<file path="config.mk">
export PLATFORM = ihp-sg13g2
export DESIGN_NAME = uart_rx_fifo_flat
export DESIGN_NICKNAME = d
export VERILOG_FILES = /design/src/rtl/uart_pkg.sv /design/src/rtl/uart_rx_fifo_if.sv /design/src/rtl/uart_edge_det.sv /design/src/rtl/uart_rx_fifo.sv /design/src/flat_wrapper.sv
export SDC_FILE = /design/constraint.sdc
export NUM_CORES = 1
export LEC_CHECK = 0
export BUFFER_PORTS_ARGS = -buffer_cell sg13g2_buf_4
export CORE_UTILIZATION = 41
export CTS_BUF_LIST = sg13g2_buf_4 sg13g2_buf_8
export CTS_CLUSTER_DIAMETER = 50
export DETAILED_ROUTE_END_ITERATION = 8
export GPL_TIMING_DRIVEN = 0
export HOLD_SLACK_MARGIN = 0.08
export PLACE_DENSITY = 0.7
export SYNTH_ARGS = -nofsm -noshare
export SYNTH_HDL_FRONTEND = slang
export SYNTH_SLANG_ARGS = --single-unit
</file>
<file path="constraint.sdc">
create_clock -name clk -period 1.5 [get_ports clk]
set_input_delay 0.225 -clock clk [delete_from_list [all_inputs] [get_ports clk]]
set_output_delay 0.225 -clock clk [all_outputs]
set_load 0.005 [all_outputs]
</file>
<file path="src/rtl/uart_pkg.sv">
// Shared UART constants and pointer-width derivation used by the RX and TX FIFOs.
package uart_pkg;

  localparam int DATA_W_DEF = 8;
  localparam int DEPTH_DEF  = 8;

  // An extra wrap bit above the index bits distinguishes full from empty.
  function automatic int ptr_w(input int depth);
    return $clog2(depth) + 1;
  endfunction

endpackage

</file>
<file path="src/rtl/uart_rx_fifo_if.sv">
// Bus between the UART receiver / APB read side and the receive FIFO.
interface uart_rx_fifo_if #(
  parameter int DATA_W = uart_pkg::DATA_W_DEF,
  parameter int DEPTH  = uart_pkg::DEPTH_DEF
);
  import uart_pkg::*;

  localparam int CW = ptr_w(DEPTH);

  // Handshake: w_en_rx qualifies data_in as a valid character; there is no
  // ready, so a character arriving while full is dropped and flagged in ovf_rx.
  // r_en is a read request accepted only when !e_rx; an accepted read returns
  // data_out together with a one-cycle rd_valid pulse after the sampling edge.
  logic              w_en_rx;
  logic [DATA_W-1:0] data_in;
  logic              r_en;
  logic              ovf_clr;
  logic [DATA_W-1:0] data_out;
  logic              rd_valid;
  logic              f_rx;
  logic              e_rx;
  logic              af_rx;
  logic [CW-1:0]     count;
  logic              ovf_rx;

  modport master (
    output w_en_rx, data_in, r_en, ovf_clr,
    input  data_out, rd_valid, f_rx, e_rx, af_rx, count, ovf_rx
  );

  modport slave (
    input  w_en_rx, data_in, r_en, ovf_clr,
    output data_out, rd_valid, f_rx, e_rx, af_rx, count, ovf_rx
  );

endinterface

</file>
<file path="src/rtl/uart_edge_det.sv">
// Rising-edge detector: one-cycle pulse in the cycle the input first goes high.
module uart_edge_det (
  input  logic clk,
  input  logic rst,
  input  logic sig,
  output logic rise
);

  logic sig_q;

  always_ff @(posedge clk or negedge rst) begin
    if (!rst) sig_q <= 1'b0;
    else      sig_q <= sig;
  end

  // Combinational against the registered history so the write is not delayed.
  assign rise = sig & ~sig_q;

endmodule

</file>
<file path="src/rtl/uart_rx_fifo.sv">
// Receive FIFO with fill level, almost-full and sticky overrun.
// Optional FIFO_RX_EDGE_DET_EN: one write per rising edge of w_en_rx.
module uart_rx_fifo
  import uart_pkg::*;
#(
  parameter int DATA_W   = DATA_W_DEF,
  parameter int DEPTH    = DEPTH_DEF,
  parameter int AF_LEVEL = DEPTH - 2
) (
  input logic          clk,
  input logic          rst,
  uart_rx_fifo_if.slave bus
);

  localparam int AW = $clog2(DEPTH);
  localparam int PW = ptr_w(DEPTH);

  logic [PW-1:0]     w_ptr;
  logic [PW-1:0]     r_ptr;
  logic [DATA_W-1:0] mem [DEPTH];
  logic              wr_evt;
  logic              wr_acc;
  logic              rd_acc;
  logic              full;
  logic              empty;
  logic [PW-1:0]     level;

`ifdef FIFO_RX_EDGE_DET_EN
  uart_edge_det u_edge_det (
    .clk  (clk),
    .rst  (rst),
    .sig  (bus.w_en_rx),
    .rise (wr_evt)
  );
`else
  assign wr_evt = bus.w_en_rx;
`endif

  assign full   = (w_ptr[AW] != r_ptr[AW]) && (w_ptr[AW-1:0] == r_ptr[AW-1:0]);
  assign empty  = (w_ptr == r_ptr);
  assign level  = w_ptr - r_ptr;
  assign rd_acc = bus.r_en && !empty;
  // A read in the same edge frees the slot, so a full FIFO can still accept.
  assign wr_acc = wr_evt && (!full || rd_acc);

  assign bus.f_rx  = full;
  assign bus.e_rx  = empty;
  assign bus.count = level;
  assign bus.af_rx = (32'(level) >= AF_LEVEL);

  // Storage carries no reset; validity is defined solely by the pointers.
  always_ff @(posedge clk) begin
    if (wr_acc) mem[w_ptr[AW-1:0]] <= bus.data_in;
  end

  always_ff @(posedge clk or negedge rst) begin
    if (!rst) begin
      w_ptr        <= '0;
      r_ptr        <= '0;
      bus.data_out <= '0;
      bus.rd_valid <= 1'b0;
      bus.ovf_rx   <= 1'b0;
    end else begin
      bus.rd_valid <= rd_acc;
      if (wr_acc) w_ptr <= w_ptr + 1'b1;
      if (rd_acc) begin
        r_ptr        <= r_ptr + 1'b1;
        bus.data_out <= mem[r_ptr[AW-1:0]];
      end
      // Set has priority over clear so a coincident overrun is never lost.
      if (wr_evt && full && !rd_acc) bus.ovf_rx <= 1'b1;
      else if (bus.ovf_clr)          bus.ovf_rx <= 1'b0;
    end
  end

endmodule

</file>
<file path="src/flat_wrapper.sv">
// flat-port wrapper written by rule: the top's interface ports become plain ports
module uart_rx_fifo_flat import uart_pkg::*;
#(
  parameter int DATA_W   = DATA_W_DEF,
  parameter int DEPTH    = DEPTH_DEF,
  parameter int AF_LEVEL = DEPTH - 2
)
  (clk, rst, bus_w_en_rx, bus_data_in, bus_r_en, bus_ovf_clr, bus_data_out, bus_rd_valid, bus_f_rx, bus_e_rx, bus_af_rx, bus_count, bus_ovf_rx);
  uart_rx_fifo_if #(.DATA_W(DATA_W), .DEPTH(DEPTH)) bus_i ();
  input logic clk;
  input logic rst;
  input wire logic [$bits(bus_i.w_en_rx)-1:0] bus_w_en_rx;
  input wire logic [$bits(bus_i.data_in)-1:0] bus_data_in;
  input wire logic [$bits(bus_i.r_en)-1:0] bus_r_en;
  input wire logic [$bits(bus_i.ovf_clr)-1:0] bus_ovf_clr;
  output wire logic [$bits(bus_i.data_out)-1:0] bus_data_out;
  output wire logic [$bits(bus_i.rd_valid)-1:0] bus_rd_valid;
  output wire logic [$bits(bus_i.f_rx)-1:0] bus_f_rx;
  output wire logic [$bits(bus_i.e_rx)-1:0] bus_e_rx;
  output wire logic [$bits(bus_i.af_rx)-1:0] bus_af_rx;
  output wire logic [$bits(bus_i.count)-1:0] bus_count;
  output wire logic [$bits(bus_i.ovf_rx)-1:0] bus_ovf_rx;
  assign bus_i.w_en_rx = bus_w_en_rx;
  assign bus_i.data_in = bus_data_in;
  assign bus_i.r_en = bus_r_en;
  assign bus_i.ovf_clr = bus_ovf_clr;
  assign bus_data_out = bus_i.data_out;
  assign bus_rd_valid = bus_i.rd_valid;
  assign bus_f_rx = bus_i.f_rx;
  assign bus_e_rx = bus_i.e_rx;
  assign bus_af_rx = bus_i.af_rx;
  assign bus_count = bus_i.count;
  assign bus_ovf_rx = bus_i.ovf_rx;
  uart_rx_fifo #(.DATA_W(DATA_W), .DEPTH(DEPTH), .AF_LEVEL(AF_LEVEL)) u_core (.clk(clk), .rst(rst), .bus(bus_i));
endmodule
</file>
### Word level (Yosys, flattened, before mapping)

Memory sizes are Yosys's and may differ from the RTL's. A register that Yosys moved wholly into a read port is not among the register bits.
Cells that the tools add are included.

| cells by class | value |
|---|---|
| $add $sub $neg | 3 |
| $lt $le $gt $ge | 1 |
| equality and inequality tests | 3 |
| multiplexer cells | 4 |
| reductions and logical operators | 11 |

Operators with widths:

| operator | count |
|---|---|
| $add 4x1->4 const B | 2 |
| $logic_and 1x1->1 | 5 |
| $eq 4x4->1 | 1 |
| $ge 4x3->1 const B | 1 |
| $logic_not 1->1 | 4 |
| $mux 1 | 4 |
| $sub 4x4->4 | 1 |
| $eq 3x3->1 | 1 |
| $reduce_bool 2->1 | 1 |
| $logic_or 1x1->1 | 1 |
| $ne 1x1->1 | 1 |

| storage, ports and cells | value |
|---|---|
| register bits after elaboration | 10 |
| bits in writable memories | 64 |
| input port bits | 13 |
| output and inout port bits | 17 |
| word-level logic and storage cells | 27 |
| memories kept | 1 |

Memory list:

| memory | depth | width | read ports | clocked after memory_dff | write ports | RTL line | RTL |
|---|---|---|---|---|---|---|---|
| u_core.mem | 8 | 8 | 1 | 1 | 1 | uart_rx_fifo.sv:20 | `logic [DATA_W-1:0] mem [DEPTH];` |

### Longest topological paths before layout

| depth | value |
|---|---|
| depth after elaboration | 7 |
| gate-level depth with buffers | 7 |

### Least setup slack after synthesis

Ideal clock, no wire load.

| timing | value |
|---|---|
| path type | register to register |
| from | reg u_core.r_ptr[3] |
| to | mem u_core.mem[0][0] (netlist name) |
| data arrival time | 1.086 ns |
| required time | 1.378 ns |
| path slack | 0.292 ns |
| stages on the path, launching flop included | 7 |
| buffers on the path | 2 |
| period minus slack after synthesis | 1.208 ns |
| cell sequence | dfrbpq_1 xor2_1 nand4_1 buf_4 o21ai_1 buf_4 mux2_1 |

| on the way | value |
|---|---|
| word-level cells in the longest chain between the ends | 7 |
| elaborated cells on any way between the ends | 10 |

Ends and longest elaborated chain:

| what | RTL line | RTL |
|---|---|---|
| start, declared | uart_rx_fifo.sv:19 | `logic [PW-1:0] r_ptr;` |
| start signal, assigned | uart_rx_fifo.sv:67 | `r_ptr <= r_ptr + 1'b1;` |
| $eq 4x4->1 / $ne 1x1->1 (equally long branches) | uart_rx_fifo.sv:40, uart_rx_fifo.sv:39 |  |
| $logic_not 1->1 / $logic_and 1x1->1 (equally long branches) | uart_rx_fifo.sv:42, uart_rx_fifo.sv:39 |  |
| $logic_and 1x1->1 / $logic_not 1->1 (equally long branches) | uart_rx_fifo.sv:42, uart_rx_fifo.sv:44 |  |
| $logic_or 1x1->1 * | uart_rx_fifo.sv:44 | `assign wr_acc = wr_evt && (!full \|\| rd_acc);` |
| $logic_and 1x1->1 * | uart_rx_fifo.sv:44 |  |
| $mux 1 * | uart_rx_fifo.sv:53 | `if (wr_acc) mem[w_ptr[AW-1:0]] <= bus.data_in;` |
| $mux 1 (not written as such) * | uart_rx_fifo.sv:53 |  |
| end, declared | uart_rx_fifo.sv:20 |  |

Every way passes the cells marked *; elsewhere a longest branch is shown, timed or not.

### Worst setup path in the final report

| timing | value |
|---|---|
| from | reg u_core.w_ptr[2] |
| to | out bus_af_rx |

| on the way | value |
|---|---|
| word-level cells in the longest chain between the ends | 2 |

Ends and longest elaborated chain:

| what | RTL line | RTL |
|---|---|---|
| start, declared | uart_rx_fifo.sv:18 | `logic [PW-1:0] w_ptr;` |
| start signal, assigned | uart_rx_fifo.sv:65 | `if (wr_acc) w_ptr <= w_ptr + 1'b1;` |
| $sub 4x4->4 | uart_rx_fifo.sv:41 | `assign level = w_ptr - r_ptr;` |
| $ge 4x3->1 | uart_rx_fifo.sv:49 | `assign bus.af_rx = (32'(level) >= AF_LEVEL);` |
| end, declared | flat_wrapper.sv:20 | `output wire logic [$bits(bus_i.af_rx)-1:0] bus_af_rx;` |

No other way between the ends.

==> results.md <==
* Share of post-route cells with drive strength above 1 at 0.204
* Area share of the largest cell type after synthesis at 0.564
* Worst setup path startpoint: u_core.w_ptr[2]
* LEAKAGE at 563 nW
* Global-route wire length before repair at 19100 um
* Top post-synthesis cells by area: dfrbpq_1, mux2_1, mux4_1
* Max cap viols at 0
* GRT Total Usage at 0.0615
* Syn Inst Count at 279
* Max-fanout violation count at 1
* Worst Slack Setup Final at 0.00421 ns
* DR DRC count at 0
* Routed via count at 2543
* Iteration-0 DRC Markers at 105
* CP Cell Sequence: buf_8 > buf_8 > nor2b_2 > nor3_2 > or4_1 > mux2_2 > buf_4
* Largest family of logic cells by synthesized area: multiplexers
* Area of the core at 16800 sq um
* Status: complete, but fails checks
* Max FO, Critical Path at 8
* Violated checks: max-fanout violations
* Largest delay contributor family on the critical path: simple AND/OR/NAND/NOR gates
* Dpl cell area at 8080 sq um
* Slew @ Worst Pin at 0.419 ns
* Pin count of the biggest net entering global routing at 17
* H-Tree Depth at 4
* Initial Utilization at 0.423
* Clk_skew at 0.00294 ns
* Placer Congestion at 0.472
* Nets at 433
* Startpoint types: register
* Power density cells at 1110 nW/um^2
* Wire length on Metal2 at 6530 um
* Pre-CTS setup slack at -0.244 ns
* TritonCTS Sinks at 82
* Worst skew pair latency at 0.33 ns
* ANT nets after route at 0
* TritonCTS clock tree: built
* Fmax at 669 MHz
* TritonRoute pass-1 iters at 4
* Cell Area, Synth at 7120 sq um
* Net Sw Frac at 0.230
* Slew headroom at 0.833
* Taps Inserted at 0
* Minimum clock period at 1.50 ns
* Switching pwr at 0.00227 W
* Synth cell types at 25
* Slew Limit Fails at 0
* Syn avg cell area at 25.5 sq um
* Worst setup path end: bus_af_rx
* Clock power share at 0.145
* Crit-path most repeated cell: buf_8
* Die X at 167 um
* Worst EP required at 1.27 ns
* Ant. Diodes at 0
* CTS clock-pin slew for the worst setup and hold paths at 0.03 ns
* YS warnings at 1
* Main flop type after synthesis: dfrbpq_1
* Syn-to-layout area delta at 24.6%
* Layout fillers at 894
* Post-synthesis mux area share at 0.292
* Routed vias/inst at 5.89
* Die Area at 27800 sq um
* XOR/XNOR share of the synthesized area at 0.0306
* Critical R2R Capture: u_core.bus.data_out[6]
* Final wirelength at 12200 um
* Internal Power at 0.00758 W
* RSZ-0062 raised after global routing: yes
* Fin area at 8870 sq um
* Metal3 WL at 5490 um
* Critical R2R Launch: u_core.r_ptr[0]
* Gr ovfl total at 0
* CP peak stage delay at 0.20 ns
* Minimum hold slack at 0.0981 ns
* Hpwl dp at 8470 um
* Clock buffer count from CTS at 17
* I/O pins at 30
* Comb pwr share at 0.360
* Vias in the first global route at 2759
* R2r worst-path depth at 8
* Reg power frac at 0.495
* Final number of setup-violating endpoints at 0
* Worst Hold Class: input port to register
* Root Buffer: buf_4
* Simple-gate portion of the synthesized area at 0.0540
* Yosys reg bits at 82
* Peak VDD IR at 9330 uV
* Crit path depth at 7
* Final number of hold-violating endpoints at 0
* Complex-gate fraction of the synthesized area at 0.0206
* Longest Clk Path Bufs at 2
* Worst EP arrival at 1.27 ns
* Register area share after synthesis at 0.564
* Row cnt at 34
* Crit end category: primary output
* Initial antenna violation count at 0
* R2R setup slack at 0.09 ns
* WL/cell at 28.3 um
* Wire length on Metal4 at 199 um
* Period utilization at 0.997
* CP Buf/Inv Count at 3
* Port Buffers at 28
* Critical path class: register to primary output
* Die height at 167 um
* Crit-path slowest cell: dfrbpq_2
* Yosys top cell by area: dfrbpq_1
==> layer usage <==
| layer | up-vias | track usage | share of wire |
|---|---|---|---|
| Metal3 | 37 | 0.0990 | 0.45 |
| Metal1 | 1326 | - | - |
| Metal5 | - | 0 | 0 |
| Metal4 | 0 | 0.000326 | 0.016 |
| Metal2 | 1180 | 0.153 | 0.53 |
==> stage by stage <==
stage                      util  setup TNS [ns]  power, W  std cells
after floorplan               -               0   0.00706        342
after global placement    0.474          -0.127   0.00796        370
after detailed placement  0.480           -7.28   0.00813        384
after CTS                 0.518         -0.0286   0.00975        422
after global routing      0.527          -0.201    0.0104        432
final                     0.527               0   0.00985        432
==> Yosys cell counts, types with 2 or more instances <==
master    number
nand2b_1       7
nor3_1         5
nand3_1        2
a221oi_1       2
mux4_1        16
nand3b_1       3
inv_1          6
nor2_1        11
o21ai_1       13
nand2_1        5
xnor2_1       11
dfrbpq_1      82
buf_1          6
buf_2          8
xor2_1         4
buf_4          8
nand4_1        3
mux2_1        80
==> placed cells by master (no fill, tap or decap), types with 12 or more instances in the layout <==
master / netlist / routed
dfrbpq_1: 82 / 75
mux2_1: 80 / 80
o21ai_1: 13 / 13
mux4_1: 16 / 16
inv_1: 6 / 19
buf_2: 8 / 12
tiehi: 1 / 64
buf_1: 6 / 23
buf_8: 0 / 21
buf_4: 8 / 40
==> how the worst min path moves through the flow <==
stage / from / cells after the start / end
floorplan: u_core.r_ptr[3] / 1 / u_core.r_ptr[3]
global placement: u_core.r_ptr[3] / 1 / u_core.r_ptr[3]
detailed placement: u_core.r_ptr[3] / 1 / u_core.r_ptr[3]
CTS: bus_w_en_rx / 3 / u_core.w_ptr[0]
global route: bus_w_en_rx / 3 / u_core.w_ptr[0]
finish: bus_w_en_rx / 3 / u_core.w_ptr[0]
==> cells by family after synthesis <==
family / count (synthesis)
XOR/XNOR: 15
buffers and inverters: 28
AND/OR/NAND/NOR: 41
flip-flops: 82
other: 1
multiplexers: 97
AO/OA/AOI/OAI: 15
==> registers in the layout (all words and copies together) (netlist names) <==
name	count
u_core.bus.data_out	8
u_core.bus.ovf_rx	1
u_core.bus.rd_valid	1
u_core.mem	64
u_core.r_ptr	4
u_core.w_ptr	4
==> power by group through the flow <==
stage | registers [W] | logic [W] | clock network (W)
floorplan | 0.00473 | 0.00233 | 0
global placement | 0.00483 | 0.00313 | 0
detailed placement | 0.00486 | 0.00326 | 0
CTS | 0.00488 | 0.00343 | 0.00144
global route | 0.00497 | 0.00385 | 0.00154
finish | 0.00488 | 0.00355 | 0.00142
==> repair_timing <==
action,in CTS,in global routing
pin swaps,4,6
resized for setup,25,16
setup endpoints to repair,80,21
hold buffers,1,0
endpoints found under the hold margin,3,0
setup buffers,8,11
==> worst reg2reg max path, stage by stage (launching register included) <==
cell	delay [ns]
dfrbpq_2	0.21
xnor2_1	0.12
buf_1	0.10
inv_1	0.05
nor4_2	0.24
nand2b_1	0.13
buf_2	0.12
buf_4	0.16
mux2_1	0.17
==> final cells by class <==
| cell class | count | area (sq um) | share of cell area |
|---|---|---|---|
| Clock buffer | 17 | 392 | 0.0442 |
| Multi-Input combinational cell | 168 | 2850 | 0.321 |
| Timing Repair Buffer | 62 | 771 | 0.0869 |
| Inverter | 6 | 34.5 | 0.00389 |
| Clock inverter | 14 | 76.2 | 0.00859 |
| Sequential cell | 82 | 4030 | 0.454 |
| Tie cell | 64 | 464 | 0.0524 |
| Buffer | 19 | 250 | 0.0282 |
Power figures use the tool's default switching activity.
